**src/rtl/dac_serial_rx_pkg.sv**
```systemverilog
// Shared definitions for the serial receive path.
//  CS_O_ENABLE : level of cs_i that frames a transfer (shared with the serializer)
//  RX_DW       : default word width
//  rx_state_t  : receiver FSM encoding (RX_IDLE / RX_SHIFT)
package dac_serial_rx_pkg;

    localparam logic CS_O_ENABLE = 1'b0;
    localparam int   RX_DW       = 8;

    typedef enum logic {
        RX_IDLE  = 1'b0,
        RX_SHIFT = 1'b1
    } rx_state_t;

endpackage

```
**src/rtl/dac_serial_rx_word_buf.sv**
```systemverilog
// One-entry valid/ready holding buffer for reassembled words.
//  clk_cs, rst  : link clock, async active-high reset
//  word_done    : a complete word is presented on word this cycle
//  word         : completed word
//  rdy_i        : downstream ready
//  data_o       : held word
//  valid_o      : data_o holds an unconsumed word
//  word_cnt_o   : words accepted into the buffer, wraps
//  ovf_o        : 1-cycle pulse, word dropped because buffer full and !rdy_i
module dac_serial_rx_word_buf #(
    parameter int DW  = 8,
    parameter int WCW = 8
) (
    input  logic           clk_cs,
    input  logic           rst,
    input  logic           word_done,
    input  logic [DW-1:0]  word,
    input  logic           rdy_i,
    output logic [DW-1:0]  data_o,
    output logic           valid_o,
    output logic [WCW-1:0] word_cnt_o,
    output logic           ovf_o
);

    logic take;
    logic accept;

    // A word can load into an empty buffer, or into a full one that is
    // draining on this very edge (so valid_o stays high without a bubble).
    assign take   = valid_o && rdy_i;
    assign accept = word_done && (!valid_o || rdy_i);

    always_ff @(posedge clk_cs or posedge rst) begin
        if (rst) begin
            data_o     <= '0;
            valid_o    <= 1'b0;
            word_cnt_o <= '0;
            ovf_o      <= 1'b0;
        end else begin
            ovf_o <= word_done && valid_o && !rdy_i;
            if (accept) begin
                data_o     <= word;
                valid_o    <= 1'b1;
                word_cnt_o <= word_cnt_o + 1'b1;
            end else if (take) begin
                valid_o <= 1'b0;
            end
        end
    end

endmodule

```
**src/rtl/dac_serial_rx.sv**
```systemverilog
// Receiver for the chip-select-framed, MSB-first serial link.
// Samples sdi while cs_i frames it, reassembles DW-bit words and hands them
// to a one-entry valid/ready buffer. Flags partial frames and overruns.
//  clk_cs, rst  : link clock, async active-high reset
//  cs_i         : frame select, active at CS_O_ENABLE
//  sdi          : serial data, MSB first
//  rdy_i        : downstream ready
//  data_o       : last completed word
//  valid_o      : data_o unconsumed
//  bit_idx_o    : bits of current word received so far
//  word_cnt_o   : accepted word count, wraps
//  frame_err_o  : 1-cycle pulse, frame ended mid-word
//  ovf_o        : 1-cycle pulse, word dropped on full buffer
// BCW must satisfy 2**BCW > DW.
module dac_serial_rx
    import dac_serial_rx_pkg::*;
#(
    parameter int DW  = RX_DW,
    parameter int BCW = 4,
    parameter int WCW = 8
) (
    input  logic           clk_cs,
    input  logic           rst,
    input  logic           cs_i,
    input  logic           sdi,
    input  logic           rdy_i,
    output logic [DW-1:0]  data_o,
    output logic           valid_o,
    output logic [BCW-1:0] bit_idx_o,
    output logic [WCW-1:0] word_cnt_o,
    output logic           frame_err_o,
    output logic           ovf_o
);

    rx_state_t      state;
    // Only the DW-1 leading bits of a word need storing; the last bit is
    // taken straight from sdi on the completing edge.
    logic [DW-2:0]  shreg;
    logic [BCW-1:0] bit_idx;

    logic           cs_act;
    logic           last_bit;
    logic [BCW-1:0] idx_next;
    logic [DW-1:0]  word;

    assign cs_act   = (cs_i == CS_O_ENABLE);
    assign last_bit = (state == RX_SHIFT) && (bit_idx == BCW'(DW-1));
    assign idx_next = last_bit ? '0 : bit_idx + 1'b1;
    assign word     = {shreg, sdi};

    // IDLE only arms on cs: the transmitter drives its first bit on that same
    // edge, so the first valid sample is one edge later in SHIFT. SHIFT keeps
    // sampling on the edge where cs drops, since that bit was launched while
    // cs was still active.
    always_ff @(posedge clk_cs or posedge rst) begin
        if (rst) begin
            state       <= RX_IDLE;
            shreg       <= '0;
            bit_idx     <= '0;
            frame_err_o <= 1'b0;
        end else begin
            frame_err_o <= 1'b0;
            case (state)
                RX_IDLE: begin
                    if (cs_act) begin
                        state   <= RX_SHIFT;
                        bit_idx <= '0;
                    end
                end
                RX_SHIFT: begin
                    shreg <= word[DW-2:0];
                    if (cs_act) begin
                        bit_idx <= idx_next;
                    end else begin
                        // Leftover bits of a partial word are simply dropped;
                        // the next word rebuilds shreg from scratch.
                        state       <= RX_IDLE;
                        bit_idx     <= '0;
                        frame_err_o <= (idx_next != '0);
                    end
                end
                default: state <= RX_IDLE;
            endcase
        end
    end

    assign bit_idx_o = bit_idx;

    dac_serial_rx_word_buf #(
        .DW  (DW),
        .WCW (WCW)
    ) u_buf (
        .clk_cs     (clk_cs),
        .rst        (rst),
        .word_done  (last_bit),
        .word       (word),
        .rdy_i      (rdy_i),
        .data_o     (data_o),
        .valid_o    (valid_o),
        .word_cnt_o (word_cnt_o),
        .ovf_o      (ovf_o)
    );

endmodule

```
**config.mk**
```make
export PLATFORM = ihp-sg13g2
export DESIGN_NAME = dac_serial_rx
export DESIGN_NICKNAME = d
export VERILOG_FILES = /design/src/rtl/dac_serial_rx_pkg.sv /design/src/rtl/dac_serial_rx_word_buf.sv /design/src/rtl/dac_serial_rx.sv
export SDC_FILE = /design/constraint.sdc
export NUM_CORES = 1
export LEC_CHECK = 0
export ABC_CLOCK_PERIOD_IN_PS = 1200
export BUFFER_PORTS_ARGS = -buffer_cell sg13g2_buf_2
export CORE_UTILIZATION = 55
export CTS_BUF_LIST = sg13g2_buf_4
export DETAILED_ROUTE_END_ITERATION = 7
export PLACE_DENSITY = 0.94
export RECOVER_POWER = 100
export SYNTH_ARGS = -nofsm -noshare
export SYNTH_HDL_FRONTEND = slang
export SYNTH_SLANG_ARGS = --single-unit
```
**constraint.sdc**
```tcl
create_clock -name clk_cs -period 1.2 [get_ports clk_cs]
set_input_delay 0.12 -clock clk_cs [delete_from_list [all_inputs] [get_ports clk_cs]]
set_output_delay 0.12 -clock clk_cs [all_outputs]
set_load 0.01 [all_outputs]
```
==> reports/metrics.cfg, run 1 <==
[timing]
fin_crit_ps=1075
drv_fanout=0
rsz0062_at_grt=false
final-setup-viol-count=0
fin_setup_tns_ps=0
fin_crit_sh=0.8956
tightest_slew_ps=223.8
max_freq_mhz=930.5
fin_worst_skew_ps=1.994
hold_violations=0
slew_headroom=0.9107
drv_slew=0

[cells_and_area]
final_cell_mix=33 x buf_1, 31 x dfrbpq_1, 15 x mux2_1
layout-drive-gt1-share=0.09701
diodes=0
stdcell_area_um2=2633
fin_util=0.6819
instances_no_fill=134
syn_to_final_growth_pct=15.80
final_common_cell=buf_1
fin_nets=140

[worst_setup_path]
ff2ff_setup_slack_ps=130
arrival_ps=1170
crit_path_end_kind=flop
start_kind=flop
reg2regPathDepth=5
r2r-start=bit_idx_o[1]
worstPathRequired_ps=1290
path_class=reg -> reg
worst-path-max-fanout=8
r2r_end=u_buf.word_cnt_o[3]

[die]
taps=0
rows=16
die_w_um=99.29
initial_utilization=0.5888
dieArea_um2=9859
core_area_um2=3861
dieHeight_um=99.29
ios=28

[place]
place_inst=124
hpwl_um=2611
gp_congestion=0.4963
port_buffers=27
dpl_cell_area_um2=2546

[routing]
vias_per_cell=5.821
antenna_left=0
wirelength_um=3439
wire_per_inst_um=25.66
dr.pass1.iters=4
vias=780
drc=0
drtIter0Drc=32

[clock_network]
cts.htree.levels=3
cts.sinks=31
cts_setup_buffers=0
clock_latency_ps=210
ctsHoldBuffers=0
clockRootBuffer=buf_4
cts_repair_resize_count=0
cts_tree=built
cts_buffers=9
clk_pin_slew_ps=40
clock_path_buffers=2

[power_and_ir_drop]
leakage_nw=89.04
powerDensity_nw_per_um2=796.7
fin_total_pwr_mw=2.097
ir_drop_mv=2.155

[synthesis]
synthCells=91
syn_nets=96
yosysWarningCount=1
syn-cell-area_um2=2273
synth_seq_cells=31
avgSynthCellArea_um2=24.98
ys_seq_area_frac=0.6680
yosysUniqueCellTypes=22
synth.area.top_cells=dfrbpq_1 67%, mux2_1 12%, xnor2_1 5.1%
synth_top_area_frac=0.6680
yosysTopAreaCell=dfrbpq_1

[global_route]
first_global_vias=837
grt_usage=0.05475
grt_max_degree=9
grt_pass1_wl_um=5443
overflow=0
grt_antenna_before_repair=0

[hold_path]
hp-start=rdy_i
hold_end=u_buf.ovf_o
min_path_cells=3
hold_class=in -> reg

[status]
outcome=finished, final reports clean

[job]
max_cap_violations=0

-- sequential cells by signal, summed over array words and instances, names as in the netlist --
name and count:
shreg 7, bit_idx_o 4, u_buf.data_o 8, state 1, frame_err_o 1, u_buf.word_cnt_o 8
u_buf.valid_o 1, u_buf.ovf_o 1
-- layout make-up --
class / instances / area [um2]
Inverter: 2 / 10.89
Clock buffer: 9 / 130.6
Fill cell: 189 / 1228
Clock inverter: 1 / 5.443
Timing Repair Buffer: 35 / 257.6
Multi-Input combinational cell: 56 / 709.4
Sequential cell: 31 / 1519
-- cells by family after synthesis --
group,after synthesis,synth area share
and+or+nand+nor,27,0.1141
buffers and inverters,4,0.01836
AOI/OAI and AO/OA,4,0.01596
xor gates and xnor gates,10,0.06385
muxes,15,0.1197
DFF,31,0.6680
-- Yosys cell counts --
library cell / number
a21oi_1: 1
and2_1: 1
and3_1: 1
and4_1: 1
buf_1: 1
buf_8: 1
dfrbpq_1: 31
inv_1: 2
mux2_1: 15
nand2_1: 6
nand2_2: 1
nand2b_1: 3
nand3_1: 3
nand3b_1: 1
nand4_1: 3
nor2_1: 2
nor2b_1: 3
nor3_2: 1
o21ai_1: 3
or2_2: 1
xnor2_1: 8
xor2_1: 2
-- critical path: stages (launching register included) --
cell	delay (ps)
dfrbpq_1	230
nand3_1	140
nor3_2	130
buf_1	180
nand4_1	160
xnor2_1	120
-- power by group --
part / internal, mW / switching (mW)
combinational: 0.0460 / 0.0381
sequential: 1.47 / 0.0354
clock: 0.276 / 0.228
total: 1.80 / 0.302
-- how the worst max path moves through the flow --
stage | startpoint | to | slack (ps) | cells after the start
after detailed placement | bit_idx_o[1] | u_buf.word_cnt_o[3] | 110 | 5
after global placement | bit_idx_o[0] | u_buf.data_o[0] | 180 | 4
after global routing | bit_idx_o[1] | u_buf.data_o[7] | 50 | 4
after CTS | bit_idx_o[0] | u_buf.word_cnt_o[3] | 120 | 5
final | bit_idx_o[1] | u_buf.word_cnt_o[3] | 130 | 5
after floorplan | bit_idx_o[0] | u_buf.data_o[0] | 170 | 4
-- metal layers --
| layer | wire (um) | GRT usage |
|---|---|---|
| Metal2 | 1873 | 0.1428 |
| Metal5 | 0 | 0 |
| Metal4 | 98 | 0.004065 |
| Metal3 | 1467 | 0.08050 |
-- per-stage QoR --
stage,setup slack [ps],hold WS [ps]
finish,125.3,108.5
global route,53.05,89.96
CTS,116.6,73.50
detailed placement,107.6,271.7
global placement,176.5,271.9
floorplan,170.1,187.8
No activity file was read; power rests on OpenSTA's default activity.
==> inputs of run 2 (changes only) <==
--- a/config.mk
+++ b/config.mk
@@ -6,11 +6,11 @@
 export NUM_CORES = 1
 export LEC_CHECK = 0
 export ABC_CLOCK_PERIOD_IN_PS = 1200
-export BUFFER_PORTS_ARGS = -buffer_cell sg13g2_buf_2
+export BUFFER_PORTS_ARGS = -buffer_cell sg13g2_buf_4
 export CORE_UTILIZATION = 55
 export CTS_BUF_LIST = sg13g2_buf_4
 export DETAILED_ROUTE_END_ITERATION = 7
-export PLACE_DENSITY = 0.94
+export PLACE_DENSITY = 0.95
 export RECOVER_POWER = 100
 export SYNTH_ARGS = -nofsm -noshare
 export SYNTH_HDL_FRONTEND = slang
==> reports/metrics.cfg, run 2 (synthesis gave the netlist of run 1 again) <==
[timing]
drv_slew=0  ; unchanged
hold_violations=0  ; unchanged
fin_setup_tns_ps=0  ; unchanged
tightest_slew_ps=232.3  ; +8.431 ps
drv_fanout=0  ; unchanged
max_freq_mhz=895.7  ; -3.7%
final-setup-viol-count=0  ; unchanged
fin_crit_ps=1116  ; +41.65 ps
fin_crit_sh=0.9303  ; +0.03471
timing.hold.ws_ps=104.5  ; -4.000 ps
slew_headroom=0.9074  ; -0.003363
setup_ws_ps=83.60  ; -41.65 ps
fin_worst_skew_ps=3.307  ; +1.313 ps
rsz0062_at_grt=false

[place]
port_buffers=27  ; unchanged
dpl_cell_area_um2=2693  ; +5.8%
gp_congestion=0.4956  ; -0.14%
hpwl_um=2785  ; +6.7%
place_inst=124  ; unchanged
dp_slack_ps=8.456  ; -99.17 ps

[global_route]
overflow=0  ; unchanged
grt_pass1_wl_um=5673  ; +4.2%
first_global_vias=856  ; +2.3%
grt_usage=0.05716  ; +0.002409
grt_max_degree=9  ; unchanged
grt_antenna_before_repair=0  ; unchanged

[cells_and_area]
final_common_cell=dfrbpq_1
final_cell_mix=30 x dfrbpq_1, 17 x dlygate4sd2_1, 15 x mux2_1
instances_no_fill=134  ; unchanged
syn_to_final_growth_pct=22.59
fin_util=0.7218  ; +0.03994
regArea_um2=1520  ; +0.12%
diodes=0  ; unchanged
reg_top3=u_buf.data_o: 8 flops, u_buf.word_cnt_o: 8 flops, shreg: 7 flops
multiInputGateArea_um2=713.1  ; +0.51%
layout-drive-gt1-share=0.1269  ; +0.02985
filler_cell_count=152  ; -20%
fin_nets=140  ; unchanged
stdcell_area_um2=2787  ; +5.9%

[routing]
wire_per_inst_um=27.44  ; +6.9%
vias=815  ; +4.5%
routed-wl-metal3_um=1537  ; +4.8%
wirelength_um=3677  ; +6.9%
wl_metal4_um=77  ; -21%
antenna_left=0  ; unchanged
metal2_length_um=2060  ; +10%
drc=0  ; unchanged
dr.pass1.iters=4  ; unchanged
vias_per_cell=6.082  ; +4.5%
drtIter0Drc=53  ; +66%
dr.max_layer_used=Metal5

[clock_network]
clk_pin_slew_ps=40  ; about the same
cts_buffers=9  ; unchanged
cts.htree.levels=3  ; unchanged
ctsHoldBuffers=0  ; unchanged
cts.sinks=31  ; unchanged
cts_tree=built
cts_setup_buffers=0  ; unchanged
clock_latency_ps=210  ; about the same
clockRootBuffer=buf_4
clock_path_buffers=2  ; unchanged

[worst_setup_path]
path_class=reg -> reg
max_stage_delay_ps=260  ; +30 ps
critPathTopFamily=simple AND/OR/NAND/NOR gates
worstPathRequired_ps=1290  ; about the same
start_kind=flop
path_buf_inv=1  ; unchanged
arrival_ps=1200  ; +30 ps
path_cells=nand2b_1, nor3_2, buf_4, nand4_1, xnor2_1
crit_path_end_kind=flop
worst-path-max-fanout=8  ; unchanged
cp_slowest_cell=dfrbpq_1

[die]
dieHeight_um=99.29  ; unchanged
initial_utilization=0.5888  ; unchanged
die_w_um=99.29  ; unchanged
taps=0  ; unchanged
rows=16  ; unchanged
dieArea_um2=9859  ; unchanged
ios=28  ; unchanged
core_area_um2=3861  ; unchanged

[power_and_ir_drop]
pwr-share-clk=0.239  ; about the same
ir_drop_mv=4.090  ; +90%
switchingPower_mw=0.3025  ; +0.31%
powerDensity_nw_per_um2=755.6  ; -5.2%
p_int_mw=1.803  ; +0.41%
p_seq_frac=0.717  ; -0.003
swShare=0.1437  ; about the same
p_comb_frac=0.044  ; +0.004
fin_total_pwr_mw=2.106  ; +0.40%
leakage_nw=87.51  ; -1.7%

[status]
outcome=finished, final reports clean

[job]
max_cap_violations=0  ; unchanged

[hold_path]
hold_class=in -> reg

## run 2: changes by cell type in the layout (fill, tap and decap cells not counted), sizes merged
cell and delta:
buf -17, dlygate4sd2 +17
## run 2: metal layers
metal	vias up	global-route usage
Metal3	19	0.08127
Metal4	2	0
Metal2	373	0.1570
Metal1	421	-
Metal5	-	0
## run 2: path summary, 6_finish.rpt
path / to / start / cells after the start / slack, ps
max: u_buf.word_cnt_o[7] / state / 5 / 80
min: u_buf.data_o[0] / sdi / 2 / 100
max reg2reg: u_buf.word_cnt_o[7] / state / 5 / 80
min reg2reg: bit_idx_o[3] / bit_idx_o[3] / 1 / 290
max in group asynchronous: u_buf.word_cnt_o[2] / rst / 3 / 520
min in group asynchronous: u_buf.word_cnt_o[7] / rst / 2 / 380
## run 2: final cells by class
class,instances,share of cell area
Clock buffer,9,0.04688
Inverter,2,0.003906
Sequential cell,31,0.5456
Clock inverter,1,0.001953
Multi-Input combinational cell,56,0.2559
Timing Repair Buffer,35,0.1458
## run 2: what timing repair did
| item | 4_1_cts | 5_1_grt |
|---|---|---|
| hold endpoints to repair | 0 | 0 |
| setup endpoints to repair | 0 | 2 |
| gates resized for setup | 0 | 3 |
## run 2: power groups by stage
stage	combinational, mW	clock, mW	sequential, mW
3_3_place_gp	0.0911	0	1.52
2_1_floorplan	0.0578	0	1.51
4_1_cts	0.0970	0.508	1.51
5_1_grt	0.100	0.547	1.51
3_5_place_dp	0.0949	0	1.52
6_report	0.0920	0.503	1.51
